<file path="src/rtl/wei_sched_pkg.sv">
// Shared constants and FSM state encoding for the weight scheduler.
package wei_sched_pkg;
   localparam int DATA_WIDTH   = 8;
   localparam int KERNEL_WIDTH = 3;
   localparam int KERNEL_SIZE  = KERNEL_WIDTH * KERNEL_WIDTH;
   localparam int POS_WIDTH    = $clog2(KERNEL_WIDTH);
   localparam int NNZ_WIDTH    = $clog2(KERNEL_SIZE + 1);

   typedef enum logic [2:0] {
      IDLE  = 3'd0,
      FLAG  = 3'd1,
      LOAD  = 3'd2,
      ISSUE = 3'd3,
      DONE  = 3'd4
   } state_t;
endpackage

</file>
<file path="src/rtl/wei_sched_popcnt.sv">
// Population count of a W-bit vector.
module wei_sched_popcnt #(
   parameter int W  = 3,
   parameter int CW = $clog2(W + 1)
) (
   input  logic [W-1:0]  bits,
   output logic [CW-1:0] count
);
   always_comb begin
      count = '0;
      for (int i = 0; i < W; i++) count = count + CW'(bits[i]);
   end
endmodule

</file>
<file path="src/rtl/wei_sched.sv">
// Weight scheduler: captures a kernel nonzero mask, loads packed weights, issues them
// row-major with position tags. Build option WEI_SCHED_EMPTY_ROW_EN adds one marker per empty row.
//
// state | meaning
// IDLE  | waiting for start
// FLAG  | accepting the nonzero mask
// LOAD  | accepting nnz packed weights into the buffer
// ISSUE | presenting weights (and row markers) on the out channel
// DONE  | one-cycle completion pulse
module wei_sched #(
   parameter int DATA_WIDTH   = wei_sched_pkg::DATA_WIDTH,
   parameter int KERNEL_WIDTH = wei_sched_pkg::KERNEL_WIDTH
) (
   input  logic                                          clk,
   input  logic                                          reset,
   input  logic                                          start,
   input  logic                                          flag_valid,
   output logic                                          flag_ready,
   input  logic [KERNEL_WIDTH*KERNEL_WIDTH-1:0]          flag_data,
   input  logic                                          wei_valid,
   output logic                                          wei_ready,
   input  logic [DATA_WIDTH-1:0]                         wei_data,
   output logic                                          out_valid,
   input  logic                                          out_ready,
   output logic [DATA_WIDTH-1:0]                         out_data,
   output logic [$clog2(KERNEL_WIDTH)-1:0]               out_row,
   output logic [$clog2(KERNEL_WIDTH)-1:0]               out_col,
   output logic                                          out_row_last,
   output logic                                          out_last,
   output logic                                          busy,
   output logic                                          done,
   output logic [$clog2(KERNEL_WIDTH*KERNEL_WIDTH+1)-1:0] nnz
);
   import wei_sched_pkg::*;

   localparam int KS     = KERNEL_WIDTH * KERNEL_WIDTH;
   localparam int RC_W   = $clog2(KERNEL_WIDTH);
   localparam int NNZ_W  = $clog2(KS + 1);
   localparam int RCNT_W = $clog2(KERNEL_WIDTH + 1);
`ifdef WEI_SCHED_EMPTY_ROW_EN
   localparam bit EMPTY_ROW_EN = 1'b1;
`else
   localparam bit EMPTY_ROW_EN = 1'b0;
`endif

   state_t state, state_nxt;

   logic [KS-1:0]           mask_rem;
   logic [KERNEL_WIDTH-1:0] mark_rem;
   logic [NNZ_W-1:0]        nnz_q, wr_ptr, rd_ptr;
   logic [DATA_WIDTH-1:0]   wbuf [KS];

   logic [RCNT_W-1:0]       row_cnt [KERNEL_WIDTH];
   logic [KERNEL_WIDTH-1:0] empty_rows;
   logic [NNZ_W-1:0]        pop_all;

   logic [KS-1:0] pend;
   int            cur_r, cur_c;
   logic          is_marker, row_last_i, last_i;
   logic          flag_hs, wei_hs, out_hs;

   for (genvar r = 0; r < KERNEL_WIDTH; r++) begin : g_row
      wei_sched_popcnt #(.W(KERNEL_WIDTH)) u_row_cnt (
         .bits  (flag_data[r*KERNEL_WIDTH +: KERNEL_WIDTH]),
         .count (row_cnt[r])
      );
      assign empty_rows[r] = (row_cnt[r] == '0);
   end

   wei_sched_popcnt #(.W(KS)) u_nnz_cnt (
      .bits  (flag_data),
      .count (pop_all)
   );

   assign flag_ready = (state == FLAG);
   assign wei_ready  = (state == LOAD) && (wr_ptr != nnz_q);
   assign out_valid  = (state == ISSUE);
   assign busy       = (state != IDLE);
   assign done       = (state == DONE);
   assign nnz        = nnz_q;

   assign flag_hs = flag_valid && flag_ready;
   assign wei_hs  = wei_valid && wei_ready;
   assign out_hs  = out_valid && out_ready;

   always_ff @(posedge clk or posedge reset) begin
      if (reset) state <= IDLE;
      else       state <= state_nxt;
   end

   always_comb begin
      state_nxt = state;
      case (state)
         IDLE:  if (start) state_nxt = FLAG;
         FLAG:  if (flag_hs) state_nxt = (pop_all != '0 || EMPTY_ROW_EN) ? LOAD : DONE;
         // nnz==0 only reaches LOAD when row markers are enabled
         LOAD:  if (wr_ptr == nnz_q || (wei_hs && (wr_ptr + NNZ_W'(1)) == nnz_q))
                   state_nxt = ISSUE;
         ISSUE: if (out_hs && last_i) state_nxt = DONE;
         DONE:  state_nxt = IDLE;
         default: state_nxt = IDLE;
      endcase
   end

   // Pending elements: remaining mask bits plus a virtual col-0 bit per empty-row marker.
   always_comb begin
      pend = mask_rem;
      for (int r = 0; r < KERNEL_WIDTH; r++)
         pend[r*KERNEL_WIDTH] = pend[r*KERNEL_WIDTH] | mark_rem[r];
   end

   always_comb begin
      cur_r = 0;
      cur_c = 0;
      for (int r = KERNEL_WIDTH - 1; r >= 0; r--)
         for (int c = KERNEL_WIDTH - 1; c >= 0; c--)
            if (pend[r*KERNEL_WIDTH + c]) begin
               cur_r = r;
               cur_c = c;
            end
      row_last_i = 1'b1;
      for (int c = 0; c < KERNEL_WIDTH; c++)
         if (c > cur_c && pend[cur_r*KERNEL_WIDTH + c]) row_last_i = 1'b0;
      last_i    = ((pend & (pend - KS'(1))) == '0);
      is_marker = mark_rem[cur_r];
   end

   assign out_data     = (out_valid && !is_marker) ? wbuf[rd_ptr] : '0;
   assign out_row      = out_valid ? RC_W'(cur_r) : '0;
   assign out_col      = out_valid ? RC_W'(cur_c) : '0;
   assign out_row_last = out_valid && row_last_i;
   assign out_last     = out_valid && last_i;

   always_ff @(posedge clk or posedge reset) begin
      if (reset) begin
         mask_rem <= '0;
         mark_rem <= '0;
         nnz_q    <= '0;
         wr_ptr   <= '0;
         rd_ptr   <= '0;
         for (int i = 0; i < KS; i++) wbuf[i] <= '0;
      end else begin
         if (flag_hs) begin
            mask_rem <= flag_data;
            mark_rem <= empty_rows & {KERNEL_WIDTH{EMPTY_ROW_EN}};
            nnz_q    <= pop_all;
            wr_ptr   <= '0;
            rd_ptr   <= '0;
         end
         if (wei_hs) begin
            wbuf[wr_ptr] <= wei_data;
            wr_ptr       <= wr_ptr + NNZ_W'(1);
         end
         if (out_hs) begin
            if (is_marker) mark_rem[cur_r] <= 1'b0;
            else begin
               mask_rem[cur_r*KERNEL_WIDTH + cur_c] <= 1'b0;
               rd_ptr <= rd_ptr + NNZ_W'(1);
            end
         end
      end
   end
endmodule

</file>
<file path="config.mk">
export PLATFORM = ihp-sg13g2
export DESIGN_NAME = wei_sched
export DESIGN_NICKNAME = d
export VERILOG_FILES = /design/src/rtl/wei_sched_pkg.sv /design/src/rtl/wei_sched_popcnt.sv /design/src/rtl/wei_sched.sv
export SDC_FILE = /design/constraint.sdc
export NUM_CORES = 1
export LEC_CHECK = 0
export ABC_AREA = 1
export BUFFER_PORTS_ARGS = -buffer_cell sg13g2_buf_2
export CAP_MARGIN = 20
export CORE_UTILIZATION = 35
export CTS_CLUSTER_DIAMETER = 50
export DETAILED_ROUTE_END_ITERATION = 10
export PLACE_DENSITY_LB_ADDON = 0.05
export SYNTH_ARGS = -nofsm -noshare
export SYNTH_HDL_FRONTEND = slang
export SYNTH_HIERARCHICAL = 1
export SYNTH_SLANG_ARGS = --single-unit
</file>
<file path="constraint.sdc">
create_clock -name clk -period 2.3 [get_ports clk]
set_input_delay 0 -clock clk [delete_from_list [all_inputs] [get_ports clk]]
set_output_delay 0 -clock clk [all_outputs]
set_load 0.005 [all_outputs]
</file>
==> results of run 1 <==
-- power by group --
group,switching (mW),internal (mW)
Sequential,0.167,2.86
Clock,0.538,1.06
Combinational,1.01,0.634
Total,1.71,4.56
-- kinds of logic after synthesis --
group | share of synthesized area
buffers and inverters | 0.0778
AND/OR/NAND/NOR | 0.268
XOR/XNOR | 0.0117
flip-flops | 0.487
multiplexers | 0.00364
AO/OA/AOI/OAI | 0.153
-- area by class of cell --
class	count	area [um^2]	area share
Sequential cell	99	4850	0.418
Clock buffer	17	749	0.0646
Clock inverter	13	70.8	0.00610
Timing Repair Buffer	124	1170	0.101
Inverter	74	417	0.0360
Multi-Input combinational cell	494	4340	0.374
-- per-layer routing --
metal | track usage | vias up | share of wire
Metal1 | - | 2573 | -
Metal2 | 0.157 | 2261 | 0.50
Metal3 | 0.121 | 35 | 0.48
Metal4 | 0.00268 | 0 | 0.013
Metal5 | 0 | - | 0
-- worst paths after layout --
check                      depth (start not counted)  slack, ns    startpoint         to
max                                               22       0.57  flag_data[1]   state[1]
min                                                2       0.06         reset   wbuf[69]
max reg2reg                                       11       0.68     wr_ptr[3]   wbuf[59]
min reg2reg                                        2       0.29      wbuf[55]   wbuf[55]
max in group asynchronous                          5       1.59         reset     nnz[1]
min in group clk                                   5       0.06     wei_valid  wr_ptr[0]
-- cells in the mapped netlist (2+ instances only) --
library cell	n	share of area
nor2b_1	7	0.0064
nand2b_1	29	0.026
nand3_1	45	0.041
mux2_1	2	0.0036
nor3_2	2	0.0033
inv_1	68	0.037
a21oi_1	36	0.033
buf_1	16	0.012
a21oi_2	2	0.0029
buf_8	7	0.017
o21ai_1	112	0.10
nand2_2	21	0.023
inv_2	5	0.0036
nor2_1	46	0.034
xnor2_1	8	0.012
buf_2	2	0.0018
nand4_1	2	0.0022
nand2_1	147	0.11
a21o_1	4	0.0051
buf_4	4	0.0058
nand2b_2	2	0.0029
and2_1	3	0.0027
a22oi_1	5	0.0054
nor3_1	9	0.0082
dfrbpq_1	99	0.49
nor2_2	7	0.0076
a221oi_1	3	0.0044
-- worst max-delay path, stage by stage --
cell and delay, ns:
dlygate4sd3_1 0.36, buf_2 0.09, inv_2 0.03, nand2_2 0.05, nand3_1 0.06, nand3_1 0.13, nand3_1 0.09, nand3_1 0.15
nand2_1 0.07, nand2_1 0.06, nand2_2 0.05, nand2_2 0.06, a21oi_2 0.10, nor2b_1 0.05, nor2b_1 0.06, nor2_1 0.04
inv_1 0.05, nand3_1 0.08, o21ai_1 0.13, o21ai_1 0.08, nand3_1 0.05, nand2_1 0.05
-- per-stage QoR --
| step | setup slack, ns | instances | hold slack [ns] | utilization |
|---|---|---|---|---|
| final | 0.573 | 821 | 0.0620 | 0.415 |
| after global placement | 0.694 | 771 | 0.181 | 0.374 |
| after global routing | 0.394 | 821 | 0.0669 | 0.415 |
| after detailed placement | 0.639 | 771 | 0.192 | 0.374 |
| after CTS | 0.580 | 821 | 0.0437 | 0.415 |
| after floorplan | 0.387 | 696 | 0.0810 | - |
-- state kept, by name, indices dropped and copies added (netlist names) --
register,flops
state,3
wbuf,72
wr_ptr,4
mask_rem,9
rd_ptr,4
nnz,4
mark_rem,3
==> results_dict.tcl, run 1 <==
set metrics [dict create \
    io_pins 46 \
    status "finished, violations left" \
    ys_ff_latch 99 \
    die_w_um 204 \
    endpoint_kind "flip-flop" \
    nFillCells 1798 \
    finalHoldViolations 0 \
    fin_crit_sh 0.751 \
    start_kind "input port" \
    syn_nets 719 \
    antenna_left 0 \
    cts-buffers-inserted 17 \
    finalSetupViolCount 0 \
    clock_latency_ns 0.30 \
    grt_max_degree 17 \
    core_mm2 0.0279 \
    irDropWorstVdd_uv 6990 \
    syn_inst 696 \
    power.density_mw_per_mm2 541 \
    vias 4869 \
    fin_tns_setup_ns 0 \
    cts-root-buf "buf_8" \
    num_antenna_cells 0 \
    seq_area_frac_synth 0.487 \
    fanout_violations 1 \
    netlist_area_mm2 0.00996 \
    track_usage 0.0693 \
    route.metal4.wl_um 272 \
    layout-drive-gt1-share 0.132 \
    drt_iter0_markers 253 \
    maxCapViolCount 0 \
    cts_setup_buffers 0 \
    ys_warn_count 4 \
    final_area_mm2 0.0116 \
    h-tree-depth 4 \
    ys_types 30 \
    finalMaxSlewViolations 0 \
    path_clk_slew_ns 0.03 \
    fmax_ghz 0.579 \
    place_congestion 0.504 \
    portBuffers 45 \
    ctsHoldBuffers 20 \
    p_leak_nw 1070 \
    skew_ns 0.00265 \
    tapCellCount 0 \
    avgViaCountPerCell 5.93 \
    cts_tree "built" \
    clkSinkCount 99 \
    grt_overflow_total 0 \
    syn2layout_area_growth_pct 16.4 \
    nets 833 \
    grt_pass1_wl_um 32900 \
    dpl-instance-area_mm2 0.0105 \
    slew_headroom 0.794 \
    dr_wl_metal3_um 10100 \
    wl_per_cell_um 25.4 \
    num_rows 44 \
    post_cts_resized 0 \
    rsz0062_at_grt "no" \
    metal2Wirelength_um 10500 \
    synth.avg_cell_area_um2 14.3 \
    final_common_cell "nand2_1" \
    cts.path.max_buffers 2 \
    start_util 0.357 \
    worstPathMaxFanout 3 \
    critical_path_class "in2reg" \
    cp.arrival_ns 1.91 \
    die_y_um 204 \
    required_ns 2.49 \
    dieArea_mm2 0.0415 \
    antenna_found_initial 0 \
    total_power_mw 6.27 \
    dp_hpwl_um 16300 \
    finalWirelength_um 20800 \
    first_pass_iters 4 \
    fin_crit_ns 1.73 \
    min_path_type "in2async" \
    grt_pass1_vias 5163 \
    ys.flop_type "dfrbpq_1" \
    drcViolationCount 0 \
    violations "max-fanout violations" \
    worstMarginPinSlew_ns 0.517 \
    final_cell_mix "147 x nand2_1, 112 x o21ai_1, 99 x dfrbpq_1" \
]
Note: power is estimated with default switching activity, not from simulation.
==> run 2: changes to the inputs <==
clock period = 1.4 ns   (was 2.3 ns; I/O delays follow)
==> run 2 against run 1 <==
Against the previous run:
- register-to-register slack got worse by 0.59 ns
- design area rose by 7.6%
- the run still ends with max-fanout violations unresolved
- clock power grew 64%
- worst setup slack lost 0.54 ns
- combinational power grew 92%
- non-clock buffer count is 79 higher
- utilization up 3.1 points
- critical path depth stayed put
- flip-flop and latch count is the same
- global-route usage increased by 0.075 points
- power rose by 72%
- sequential share of layout area shrank 2.8 points
==> results_dict.tcl, run 2 (synthesized netlist as in run 1, its figures left out) <==
set metrics [dict create \
    status "finished, violations left" \
    violations "max-fanout violations" \
    nFillCells 1746 \
    grt_max_degree 17 \
    crit_buf_inv 3 \
    h-tree-depth 4 \
    critical_path_class "in2reg" \
    worstMarginPinSlew_ns 0.272 \
    finalMaxSlewViolations 0 \
    path_cells "buf_8 -> nand2_2 -> nand3_1 -> nand3_1 -> nand2_1 -> nand2_1 -> nand2_1 -> nand2_2 -> nand2_1 -> nand2_2 -> nand2_2 -> nand2_2 -> a21oi_2 -> buf_2 -> nor3_2 -> nor2_1 -> inv_1 -> nand3_1 -> o21ai_1 -> o21ai_1 -> nand3_1 -> nand2_1" \
    p_leak_nw 1030 \
    rsz0062_at_grt "yes" \
    syn2layout_area_growth_pct 25.2 \
    worstPathMaxFanout 3 \
    endpoint_kind "flip-flop" \
    metal2_usage 0.159 \
    metal4_usage 0.000429 \
    antenna_left 0 \
    start_util 0.357 \
    clkSinkCount 99 \
    fin_crit_ns 1.37 \
    place_congestion 0.512 \
    finalSetupViolCount 0 \
    skew_ns 0.00413 \
    die_y_um 204 \
    worst_r2r_endpoint "wbuf[35]" \
    min_from "flag_data[8]" \
    fanout_violations 1 \
    dieArea_mm2 0.0415 \
    cts_tree "built" \
    layout-drive-gt1-share 0.200 \
    avgViaCountPerCell 5.74 \
    top_register "wbuf" \
    cts-buffers-inserted 17 \
    rr_startpoint "nnz[0]" \
    antenna_found_initial 0 \
    core_mm2 0.0279 \
    vias 5170 \
    slew_headroom 0.892 \
    final_cell_count_no_fill 900 \
    timing.critical_path.depth 22 \
    seq_area_mm2 0.00486 \
    required_ns 1.58 \
    first_pass_iters 4 \
    grt_overflow_total 0 \
    ff2ff_path_depth 9 \
    whs_ns 0.0294 \
    multi_input_area_mm2 0.00444 \
    portBuffers 45 \
    tapCellCount 0 \
    nets 912 \
    cts.path.max_buffers 2 \
    grt_pass1_vias 5307 \
    irDropWorstVdd_uv 23800 \
    total_power_mw 10.8 \
    grtUsagemetal3 0.124 \
    cts-root-buf "buf_8" \
    final_common_cell "nand2_1" \
    track_usage 0.0701 \
    maxCapViolCount 0 \
    path_clk_slew_ns 0.03 \
    post-place-cells 815 \
    min_path_type "in2reg" \
    drcViolationCount 0 \
    worst_path_max_delay_cell "o21ai_1" \
    whs_path_depth 4 \
    rrSetupSlack_ns 0.09 \
    busiest_layer "Metal2" \
    grt_pass1_wl_um 33300 \
    start_kind "input port" \
    io_pins 46 \
    num_antenna_cells 0 \
    final_cell_mix "139 x nand2_1, 112 x o21ai_1, 101 x buf_1" \
    drt_iter0_markers 217 \
    largest_reg_flops 72 \
    fin_crit_sh 0.975 \
    finalHoldViolations 0 \
    cp.arrival_ns 1.55 \
    clock_latency_ns 0.30 \
    crit_family "simple AND/OR/NAND/NOR gates" \
    dp_hpwl_um 16600 \
    finalWirelength_um 21600 \
    power.density_mw_per_mm2 864 \
    largest_registers "wbuf x72, mask_rem x9" \
    worstHoldEndpoint "mask_rem[8]" \
    wl_per_cell_um 24.0 \
    critPathMaxStageDelay_ns 0.15 \
    die_w_um 204 \
    fmax_ghz 0.732 \
    num_rows 44 \
]
-- run 2: worst register-to-register path: cells and delay by family (launching register included) --
kind	cells	stage delay, ns
simple gates	5	0.46
buf+inv	2	0.29
compound gates	1	0.10
flops	1	0.20
xor+xnor	1	0.13
-- run 2: area by class of cell --
class,count,area share
Clock buffer,17,0.0600
Multi-Input combinational cell,494,0.356
Sequential cell,99,0.390
Clock inverter,13,0.00567
Inverter,74,0.0355
Timing Repair Buffer,203,0.153
-- run 2: report_power, final --
part / total, mW / switching (mW) / internal, mW
clock network: 2.63 / 0.890 / 1.74
logic: 3.15 / 1.81 / 1.33
registers: 5.00 / 0.281 / 4.72
-- run 2: worst max path at each step --
stage,endpoint,slack [ns],startpoint
2_1_floorplan,state[1],0.0005,flag_data[1]
3_3_place_gp,state[1],-0.17,flag_data[1]
3_5_place_dp,state[1],-0.25,flag_data[1]
4_1_cts,wbuf[5],0.003,wr_ptr[2]
5_1_grt,state[1],-0.12,flag_data[1]
6_report,state[1],0.03,flag_data[1]
-- run 2: what timing repair did --
| item | in CTS | in global routing |
|---|---|---|
| resized for setup | 15 | 51 |
| pin swaps | 3 | 39 |
| setup buffers | 3 | 33 |
| hold buffers | 19 | 0 |
| endpoints found under the hold margin | 29 | 0 |
| setup endpoints to repair | 39 | 79 |
-- run 2: routing by layer --
| layer | share of wire | wire [um] |
|---|---|---|
| Metal2 | 0.51 | 11000 |
| Metal3 | 0.48 | 10400 |
| Metal4 | 0.0099 | 215 |
| Metal5 | 0.00074 | 16 |
-- run 2: through the flow --
| step | instance area (um^2) | TNS, ns | worst slack, ns | utilization |
|---|---|---|---|---|
| 6_report | 12500 | 0 | 0.0347 | 0.447 |
| 5_1_grt | 12500 | -0.522 | -0.123 | 0.447 |
| 4_1_cts | 12000 | 0 | 0.00312 | 0.430 |
| 3_5_place_dp | 10800 | -0.619 | -0.253 | 0.387 |
| 3_3_place_gp | 10800 | -0.377 | -0.171 | 0.387 |
| 2_1_floorplan | 9970 | 0 | 0.000516 | - |
==> run 3: changes to the inputs <==
RECOVER_POWER = 50   (was unset)
==> run 3 against run 2 <==
Against the previous run:
- first-iteration DRC count down 6.0%
- clock skew barely moved
- largest power group unchanged
- sequential share of layout area about the same
- critical endpoint unchanged
- fmax increased by 0.45%
- the run still ends with max-fanout violations unresolved
- utilization fell by 0.058 points
- worst hold slack worse by 0.00065 ns
==> results_dict.tcl, run 3 (synthesized netlist as in run 1, its figures left out) <==
set metrics [dict create \
    status "finished, violations left" \
    violations "max-fanout violations" \
    cts-root-buf "buf_8" \
    final_cell_mix "139 x nand2_1, 112 x o21ai_1, 108 x buf_1" \
    grt_max_degree 17 \
    critical_path_class "in2reg" \
    fin_crit_sh 0.971 \
    antenna_found_initial 0 \
    crit_start "flag_data[1]" \
    ff2ff_path_depth 9 \
    switchingPower_mw 2.99 \
    required_ns 1.58 \
    vias 5158 \
    num_rows 44 \
    avgViaCountPerCell 5.73 \
    wl_per_cell_um 24.1 \
    clkPwrFrac 0.245 \
    rrSetupSlack_ns 0.08 \
    whs_ns 0.0287 \
    grt_pass1_vias 5307 \
    largest_reg_flops 72 \
    cp.arrival_ns 1.54 \
    rr_startpoint "nnz[3]" \
    io_pins 46 \
    core_mm2 0.0279 \
    num_antenna_cells 0 \
    slew_headroom 0.889 \
    start_util 0.357 \
    track_usage 0.0701 \
    comb_power_share 0.291 \
    start_kind "input port" \
    clkSinkCount 99 \
    die_w_um 204 \
    clock_latency_ns 0.30 \
    multi_input_area_mm2 0.00444 \
    layout-drive-gt1-share 0.190 \
    dp_hpwl_um 16600 \
    power.density_mw_per_mm2 865 \
    finalHoldViolations 0 \
    cts-buffers-inserted 17 \
    h-tree-depth 4 \
    drt_iter0_markers 204 \
    seq_area_mm2 0.00486 \
    skew_ns 0.00364 \
    grt_pass1_wl_um 33300 \
    dieArea_mm2 0.0415 \
    first_pass_iters 4 \
    finalWirelength_um 21600 \
    cts.path.max_buffers 2 \
    worstPathMaxFanout 3 \
    post-place-cells 815 \
    finalSetupViolCount 0 \
    fin_tns_setup_ns 0 \
    tapCellCount 0 \
    antenna_left 0 \
    top_register "wbuf" \
    finalMaxSlewViolations 0 \
    internal-power_mw 7.79 \
    worst_slack_ns 0.0408 \
    seq_power_share 0.464 \
    fin_crit_ns 1.36 \
    pre_cts_ws_ns -0.253 \
    worstMarginPinSlew_ns 0.278 \
    endpoint "state[1]" \
    cts_tree "built" \
    portBuffers 45 \
    p_leak_nw 1030 \
    min_path_type "in2reg" \
    nets 912 \
    path_clk_slew_ns 0.03 \
    final_common_cell "nand2_1" \
    fmax_ghz 0.736 \
    maxCapViolCount 0 \
    grt_overflow_total 0 \
    place_congestion 0.512 \
    irDropWorstVdd_uv 23700 \
    rsz0062_at_grt "yes" \
    endpoint_kind "flip-flop" \
    p_sw_frac 0.277 \
    fanout_violations 1 \
    final_cell_count_no_fill 900 \
    worst_r2r_endpoint "wbuf[35]" \
    die_y_um 204 \
    largest_registers "wbuf x72, mask_rem x9" \
    syn2layout_area_growth_pct 25.1 \
    drcViolationCount 0 \
    nFillCells 1750 \
]
-- run 3: cell type report --
| class | instances | area share |
|---|---|---|
| Timing Repair Buffer | 203 | 0.153 |
| Inverter | 74 | 0.0354 |
| Multi-Input combinational cell | 494 | 0.356 |
| Clock inverter | 13 | 0.00568 |
| Sequential cell | 99 | 0.390 |
| Clock buffer | 17 | 0.0601 |
-- run 3: worst min-delay path by stage --
stage                      start  slack [ns]           to  cells after the start
global route        flag_data[8]        0.04  mask_rem[8]                      4
detailed placement   wei_data[7]        0.19      wbuf[7]                      3
CTS                 flag_data[8]        0.02  mask_rem[8]                      4
finish              flag_data[8]        0.03  mask_rem[8]                      4
global placement      flag_valid        0.19  mark_rem[1]                      2
floorplan             flag_valid        0.08  mark_rem[1]                      1
-- run 3: power groups by stage --
stage	Sequential [mW]	Clock, mW	Combinational (mW)
after floorplan	4.91	0	1.99
after CTS	4.99	2.68	2.88
after global routing	5.05	2.80	3.53
after detailed placement	5.02	0	2.79
final	5.00	2.64	3.14
after global placement	5.01	0	2.79
-- run 3: what timing repair did --
action | 4_1_cts | 5_1_grt
hold endpoints to repair | 29 | 0
pin swaps | 3 | 39
cloned | 0 | 0
endpoints found under the setup margin | 39 | 79
setup buffers | 3 | 33
gates resized for setup | 15 | 51
hold buffers | 19 | 0
-- run 3: stage by stage --
step	power, mW	utilization	area [um^2]
2_1_floorplan	6.91	-	9970
3_3_place_gp	7.80	0.387	10800
3_5_place_dp	7.80	0.387	10800
4_1_cts	10.6	0.430	12000
5_1_grt	11.4	0.446	12500
6_report	10.8	0.446	12500
-- run 3: critical path: stages --
cell and delay (ns):
buf_8 0.06, nand2_2 0.04, nand3_1 0.12, nand3_1 0.09
nand2_1 0.06, nand2_1 0.05, nand2_1 0.06, nand2_2 0.06
nand2_1 0.06, nand2_2 0.04, nand2_2 0.07, nand2_2 0.05
a21oi_2 0.08, buf_2 0.09, nor3_2 0.09, nor2_1 0.05
inv_1 0.04, nand3_1 0.09, o21ai_1 0.14, o21ai_1 0.09
nand3_1 0.05, nand2_1 0.05
-- run 3: routing by layer --
metal | track usage | up-vias | wire length (um)
Metal5 | 0 | - | 0
Metal2 | 0.159 | 2353 | 11000
Metal4 | 0.000429 | 0 | 260
Metal3 | 0.124 | 60 | 10400
Metal1 | - | 2745 | -
